### src/rtl/scalar_writeback_scheduler.sv
// Round-robin arbiter for the scalar register-file write port, with a busy
// scoreboard that stalls issue on RAW/WAW hazards against pending write-backs.
module scalar_writeback_scheduler #(
  parameter int NREQ = 3,
  parameter int DW   = 16,
  parameter int AW   = 3
) (
  input  logic                 clk,
  input  logic                 rst,
  input  logic [NREQ-1:0]      req_valid,
  input  logic [NREQ*AW-1:0]   req_rd,
  input  logic [NREQ*DW-1:0]   req_data,
  output logic [NREQ-1:0]      req_ready,
  input  logic                 issue_valid,
  input  logic                 issue_has_rd,
  input  logic [AW-1:0]        issue_rd,
  input  logic [AW-1:0]        src1,
  input  logic [AW-1:0]        src2,
  output logic                 stall,
  output logic [7:0]           busy,
  output logic                 WE,
  output logic [AW-1:0]        destination_register,
  output logic [DW-1:0]        WD
);

  localparam int PW = (NREQ > 2) ? 2 : 1;
  localparam logic [AW-1:0] R7 = AW'(7);

  // Handshake: a requester holds valid/rd/data stable until req_ready is 1 in
  // the same cycle; valid&ready is the transfer, and ready never depends on
  // anything but req_valid, the pointer and rst.

  logic [PW-1:0] ptr;
  logic [AW-1:0] rd_a   [NREQ];
  logic [DW-1:0] data_a [NREQ];

  logic [NREQ-1:0] grant;
  logic [PW-1:0]   grant_idx;
  logic            found;
  logic [PW-1:0]   idx;
  logic [AW-1:0]   grant_rd;
  logic [DW-1:0]   grant_data;
  logic            issue_set;
  logic [7:0]      busy_next;

  always_comb begin
    for (int i = 0; i < NREQ; i++) begin
      rd_a[i]   = req_rd[i*AW +: AW];
      data_a[i] = req_data[i*DW +: DW];
    end
  end

  // Search starts one past the last winner and wraps, so the winner drops to
  // lowest priority next cycle.
  always_comb begin
    grant     = '0;
    grant_idx = '0;
    found     = 1'b0;
    idx       = '0;
    for (int off = 1; off <= NREQ; off++) begin
      idx = PW'((int'(ptr) + off) % NREQ);
      if (!found && req_valid[idx]) begin
        found      = 1'b1;
        grant[idx] = 1'b1;
        grant_idx  = idx;
      end
    end
    if (rst) begin
      grant = '0;
      found = 1'b0;
    end
  end

  assign req_ready  = grant;
  assign grant_rd   = rd_a[grant_idx];
  assign grant_data = data_a[grant_idx];

  // No bypass: busy is the registered view, so a same-cycle clear still stalls.
  assign stall = issue_valid &
                 (busy[src1] | busy[src2] | (issue_has_rd & busy[issue_rd]));

  assign issue_set = issue_valid & ~stall & issue_has_rd & (issue_rd != R7);

  // Set is applied after clear so a new producer wins over the old one's clear.
  always_comb begin
    busy_next = busy;
    if (found && grant_rd != R7) busy_next[grant_rd] = 1'b0;
    if (issue_set)               busy_next[issue_rd] = 1'b1;
    busy_next[7] = 1'b0;
  end

  always_ff @(posedge clk) begin
    if (rst) begin
      WE                   <= 1'b0;
      destination_register <= '0;
      WD                   <= '0;
      busy                 <= '0;
      ptr                  <= PW'(NREQ - 1);
    end else begin
      busy <= busy_next;
      WE   <= found && (grant_rd != R7);
      if (found) ptr <= grant_idx;
      // R7 lives outside the file, so its write-back leaves the port untouched.
      if (found && grant_rd != R7) begin
        destination_register <= grant_rd;
        WD                   <= grant_data;
      end
    end
  end

endmodule

### config.mk
export PLATFORM = asap7
export DESIGN_NAME = scalar_writeback_scheduler
export DESIGN_NICKNAME = d
export VERILOG_FILES = /design/src/rtl/scalar_writeback_scheduler.sv
export SDC_FILE = /design/constraint.sdc
export NUM_CORES = 1
export LEC_CHECK = 0
export ABC_AREA = 1
export BUFFER_PORTS_ARGS = -buffer_cell BUFx2_ASAP7_75t_R
export CAP_MARGIN = 20
export CORE_AREA = 1 1 12.4 10.4
export CORNER = BC
export CTS_CLUSTER_SIZE = 24
export DETAILED_ROUTE_END_ITERATION = 8
export DIE_AREA = 0 0 13.4 11.4
export PLACE_DENSITY = 0.76
export SLEW_MARGIN = 0
export SYNTH_ARGS = -nofsm -noshare
export SYNTH_HDL_FRONTEND = slang
export SYNTH_SLANG_ARGS = --single-unit
### constraint.sdc
# times in ps, capacitances in fF
create_clock -name clk -period 470 [get_ports clk]
set_input_delay 0 -clock clk [delete_from_list [all_inputs] [get_ports clk]]
set_output_delay 0 -clock clk [all_outputs]
set_load 10 [all_outputs]
==> impl_metrics.json, run 1 <==
{
  "setup_viol": 0,
  "cts_setup_buffers": 0,
  "cts_buffers": 5,
  "rsz0062_at_grt": "no",
  "clkTransAtPathRegs_ps": 16,
  "crit_fanout": 26,
  "clock_latency_ps": 40,
  "min_period_ps": 375,
  "end_kind": "flop",
  "max_freq_mhz": 2670,
  "clkSinkCount": 29,
  "finalHoldViolCount": 0,
  "fin_worst_skew_ps": 1.75,
  "min_path_cells": 5,
  "peakVddDrop_v": 0.00191,
  "rrSetupSlack_ps": 95,
  "gp_congestion": 0.573,
  "cts_tree": "done",
  "synth_nets": 436,
  "ys_ff_latch": 29,
  "area_delta_synth_final_pct": 27.4,
  "cts.path.max_buffers": 2,
  "reg2reg_from": "ptr[0]",
  "floorplan.initialDensity_pct": 39.1,
  "synth_seq_area_share_pct": 20.8,
  "ctsResizeCount": 0,
  "worst_hold_slack_ps": 0.0303,
  "htree_levels": 2,
  "drc": 0,
  "maxCapViolations": 0,
  "avgRoutedWirePerCell_um": 1.84,
  "power_density_mw_per_mm2": 10900,
  "grt-ovfl-total": 0,
  "tns_ps": 0,
  "synth_common_cells": "AO21x1 (49), INVx1 (45), OAI21x1 (37)",
  "via_per_inst": 6.56,
  "placed_cells": 514,
  "pin_count": 105,
  "design.core.area_sq_um": 104,
  "tightest_slew_ps": 143,
  "hp-class": "input port to flop",
  "stdcell_count": 556,
  "synth_top_area_share_pct": 20.8,
  "grt_start_max_net_pins": 30,
  "slowest_delay_ps": 59,
  "grt_use_total_pct": 8.19,
  "synth.avg_cell_area_sq_um": 0.112,
  "nets": 560,
  "drt.antenna.violating_nets": 0,
  "arrival_ps": 402,
  "synthTopCellsByArea": "DFFHQNx1 (21%), NAND3x1 (11%), OAI21x1 (11%), AO21x1 (11%), AOI21x1 (10%)",
  "num_antenna_cells": 0,
  "synth_most_common_cell": "AO21x1",
  "critPathRequiredTime_ps": 497,
  "drive_above_1_share_pct": 38.5,
  "p_leak_nw": 30.3,
  "status": "finished, final reports clean",
  "die_area_sq_um": 153,
  "finalCritPeriodShare_pct": 79.7,
  "critPathMostFrequentCell": "OAI21x1",
  "async_flop_share_pct": 0,
  "core.rowCount": 34,
  "slowest_stage": "DFFHQNx1",
  "grt_pass1_wl_um": 1650,
  "dp_hpwl_um": 817,
  "rr_worst_depth": 14,
  "die_w_um": 13.4,
  "grt_pass1_vias": 3611,
  "r2r_end": "WD[0]",
  "crit_type": "flop to flop",
  "ys.flop_type": "DFFHQNx1",
  "vias": 3645,
  "dr.pass1.iters": 3,
  "p_total_mw": 0.567,
  "crit_chain": "XOR2x2 > NOR2x2 > INVx2 > NAND2x1 > NOR2x1 > NAND2x1 > NAND2x2 > INVx3 > OAI21x1 > OAI21x1 > AOI21x1 > BUFx3 > OAI21x1 > AOI21x1",
  "critical_path.startpoint": "ptr[0]",
  "die_y_um": 11.4,
  "cts_root_buffer": "BUFx4",
  "synth.distinct_cells": 29,
  "syn_inst": 363,
  "drv_slew": 0,
  "port_buffers": 103,
  "crit_end": "WD[0]",
  "ys_warn_count": 1,
  "start_kind": "flop",
  "yosysTopAreaCell": "DFFHQNx1",
  "cts_hold_buffers": 33,
  "drt_wl_total_um": 1020,
  "netlist_area_sq_um": 40.7,
  "drt_iter0_drc": 66,
  "slew_headroom_pct": 55.3
}
## cell usage in the layout (no fill, tap or decap), types with 2 or more instances in the layout
master,n
AND3x1,20
AOI21x1,35
NAND2x1,25
AND5x1,2
INVx2,4
BUFx2,138
OAI21x1,37
BUFx12,2
BUFx3,5
AND2x2,6
OA21x2,22
BUFx4,5
AO22x1,2
AO21x1,49
INVx1,45
NOR2x2,2
NOR2x1,23
NAND3x1,27
DFFHQNx1,29
## worst min path at each step
stage                      start      end  slack (ps)
floorplan                    rst  busy[0]          17
global placement     issue_rd[0]  busy[5]          31
detailed placement   issue_rd[0]  busy[5]          31
CTS                 req_data[25]    WD[9]         0.1
global route        req_data[25]    WD[9]           2
finish              req_data[25]    WD[9]        0.03
## cells by family (layout without fill, tap and decap cells)
family                 Yosys count  count (layout)  synth area share (%)
XOR/XNOR                         1               1                 0.394
AO/OA/AOI/OAI                  148             148                  38.4
flip-flops                      29              29                  20.8
other                            1               1                 0.107
buffers and inverters           75             200                  11.2
AND/OR/NAND/NOR                109             109                  29.1
## registers in the layout, indices dropped and copies added, names as in the netlist
register,cells
WD,16
WE,1
ptr,2
destination_register,3
busy,7
## metal layers
layer  up-vias  track usage (%)  wire (um)
M1        1471                -          -
M4          74             2.27        110
M5           0             4.01         76
M6           0                0          0
M2        1845             18.3        366
M7           -                0          0
M3         255             15.6        468
## stage by stage
step	area [sq um]	utilization, %	setup slack, ps
2_1_floorplan	40.7	-	179
3_3_place_gp	48.3	46.4	115
3_5_place_dp	48.3	46.4	104
4_1_cts	51.8	49.8	102
5_1_grt	51.9	49.8	84.6
6_report	51.9	49.8	95.4
## critical path, delay by kind of cell, from the launching register on
family,cells,cell delay [ps]
AOI/OAI and AO/OA,5,81
and+or+nand+nor,5,90
xor gates and xnor gates,1,38
buffers and inverters,3,83
DFF,1,59
## power breakdown
group	internal (mW)	switching [mW]	leakage (nW)
Combinational	0.127	0.222	24.7
Clock	0.0566	0.0344	0.881
Sequential	0.120	0.00714	4.70
## area by class of cell
| cell class | instances | area, sq um |
|---|---|---|
| fillers | 516 | 52.2 |
| multi-input cells | 258 | 27.6 |
| repair buffers | 142 | 10.4 |
| flip-flops and latches | 29 | 8.46 |
| inverters | 50 | 2.27 |
| well taps | 68 | 1.98 |
| clock buffers | 8 | 1.05 |
| tie cells | 1 | 0.0437 |
(Power assumes the default switching activity.)
==> run 2, diff against run 1 <==
--- a/config.mk
+++ b/config.mk
@@ -13,7 +13,7 @@
 export CTS_CLUSTER_SIZE = 24
 export DETAILED_ROUTE_END_ITERATION = 8
 export DIE_AREA = 0 0 13.4 11.4
-export PLACE_DENSITY = 0.76
+export PLACE_DENSITY = 0.79
 export SLEW_MARGIN = 0
 export SYNTH_ARGS = -nofsm -noshare
 export SYNTH_HDL_FRONTEND = slang
==> constraint.sdc (replaced) <==
# times in ps, capacitances in fF
create_clock -name clk -period 315 [get_ports clk]
set_input_delay 0 -clock clk [delete_from_list [all_inputs] [get_ports clk]]
set_output_delay 0 -clock clk [all_outputs]
set_load 10 [all_outputs]
==> impl_metrics.json, run 2 (synthesis results as in run 1) <==
{
  "avgRoutedWirePerCell_um": 1.80,
  "largest_reg_flops": 16,
  "path_delay_family": "simple AND/OR/NAND/NOR gates",
  "crit_buf_inv": 3,
  "peakVddDrop_v": 0.00376,
  "arrival_ps": 332,
  "pin_count": 105,
  "grt_use_m4_pct": 2.29,
  "drt_wl_total_um": 1020,
  "cts_tree": "done",
  "worst_hold_slack_ps": 0.554,
  "grt_use_m3_pct": 14.9,
  "drive_above_1_share_pct": 40.6,
  "dp_hpwl_um": 825,
  "multi_input_area_sq_um": 27.6,
  "drt.antenna.violating_nets": 0,
  "gp_congestion": 0.568,
  "reg_top3": "WD (16), busy (7), destination_register (3)",
  "ff_latch_area_sq_um": 8.49,
  "nets": 574,
  "p_sw_share_pct": 44.3,
  "cts.path.max_buffers": 2,
  "fin_worst_skew_ps": 3.00,
  "floorplan.initialDensity_pct": 39.1,
  "p_leak_nw": 32.1,
  "end_kind": "flop",
  "core.rowCount": 34,
  "slowest_stage": "DFFHQNx2",
  "min_period_ps": 304,
  "p_int_mw": 0.506,
  "combinationalPowerShare_pct": 59.8,
  "grt-ovfl-total": 0,
  "drv_slew": 0,
  "cts_root_buffer": "BUFx4",
  "rsz0062_at_grt": "no",
  "grt_start_max_net_pins": 29,
  "final_common_cell": "BUFx2",
  "grt_pass1_vias": 3544,
  "num_antenna_cells": 0,
  "via_per_inst": 6.64,
  "finalHoldViolCount": 0,
  "gr-max-usage-layer": "M2",
  "drc": 0,
  "grt_pass1_wl_um": 1670,
  "area_delta_synth_final_pct": 31.8,
  "clock_latency_ps": 41,
  "slowest_delay_ps": 53,
  "tightest_slew_ps": 89.3,
  "clkSinkCount": 29,
  "start_kind": "flop",
  "clockPowerShare_pct": 19.5,
  "port_buffers": 103,
  "grt_use_total_pct": 8.25,
  "fillers": 525,
  "die_w_um": 13.4,
  "power.net_switching_mw": 0.403,
  "clkTransAtPathRegs_ps": 17,
  "layout_common_cells": "BUFx2 (141), AO21x1 (49), INVx1 (45)",
  "design.core.area_sq_um": 104,
  "htree_levels": 2,
  "tns_ps": 0,
  "crit_type": "flop to flop",
  "maxCapViolations": 0,
  "top_register": "WD",
  "crit_fanout": 10,
  "hp-class": "input port to flop",
  "grtUsagem2_pct": 19.7,
  "status": "finished, final reports clean",
  "die_area_sq_um": 153,
  "die_y_um": 11.4,
  "dr.pass1.iters": 3,
  "p_seq_share_pct": 20.8,
  "critPathRequiredTime_ps": 343,
  "power_density_mw_per_mm2": 16900,
  "max_freq_mhz": 3290,
  "drt_iter0_drc": 50,
  "setup_viol": 0,
  "slew_headroom_pct": 72.1,
  "cts_buffers": 5,
  "vias": 3785,
  "finalCritPeriodShare_pct": 96.6,
  "crit_chain": "INVx2 > NOR2x1 > NAND2x1 > NAND2x1 > NOR2x1 > NOR2x1 > NAND2x1 > NAND2x2 > BUFx6f > NAND3x1 > OAI21x1 > AOI21x1 > BUFx4f > OAI21x1 > AOI21x1"
}
-- run 2: power by group through the flow --
stage                     Combinational, mW  Sequential, mW  Clock [mW]
after floorplan                       0.431           0.192           0
after global placement                0.504           0.193           0
after detailed placement              0.508           0.194           0
after CTS                             0.542           0.189       0.178
after global routing                  0.563           0.190       0.182
final                                 0.543           0.189       0.177
-- run 2: worst reg2reg max path: stages, from the launching register on --
cell and delay [ps]:
DFFHQNx2 53, INVx2 17, NOR2x1 20, NAND2x1 14, NAND2x1 9, NOR2x1 9
NOR2x1 15, NAND2x1 16, NAND2x2 18, BUFx6f 22, NAND3x1 17, OAI21x1 18
AOI21x1 18, BUFx4f 25, OAI21x1 11, AOI21x1 8
-- run 2: final timing paths --
kind	startpoint	slack, ps	depth (start not counted)	end
hold / removal	req_data[10]	0.6	5	WD[10]
setup reg to reg	ptr[1]	11	15	WD[10]
setup / recovery	ptr[1]	11	15	WD[10]
hold reg to reg	destination_register[1]	36	1	destination_register[1]
-- run 2: layout make-up --
class / instances / area share, %
multi-input combinational: 258 / 51.5
timing repair buffer: 156 / 22.0
sequential: 29 / 15.8
inverter: 50 / 4.27
tap: 68 / 3.70
clock buffer: 8 / 2.64
tie: 1 / 0.0815
-- run 2: through the flow --
step / instance area [sq um] / utilization (%) / power, mW / worst slack (ps) / std cells
after floorplan: 40.7 / - / 0.624 / 23.5 / 363
after global placement: 49.4 / 47.5 / 0.698 / 15.2 / 524
after detailed placement: 49.4 / 47.5 / 0.702 / 9.65 / 524
after CTS: 53.6 / 51.5 / 0.908 / 8.09 / 570
after global routing: 53.7 / 51.5 / 0.935 / 0.355 / 570
final: 53.7 / 51.5 / 0.909 / 10.8 / 570
-- run 2: layer usage --
layer  wire [um]  vias to the layer above
M3           452                      269
M6             0                        0
M1             -                     1499
M2           398                     1942
M5            65                        2
M7             0                        -
M4           108                       73
-- run 2: repair_timing --
item                                    in CTS  in global routing
hold buffers                                38                  0
setup buffers                                0                  0
resized for setup                            0                  4
hold endpoints to repair                    22                  0
endpoints found under the setup margin       0                 15
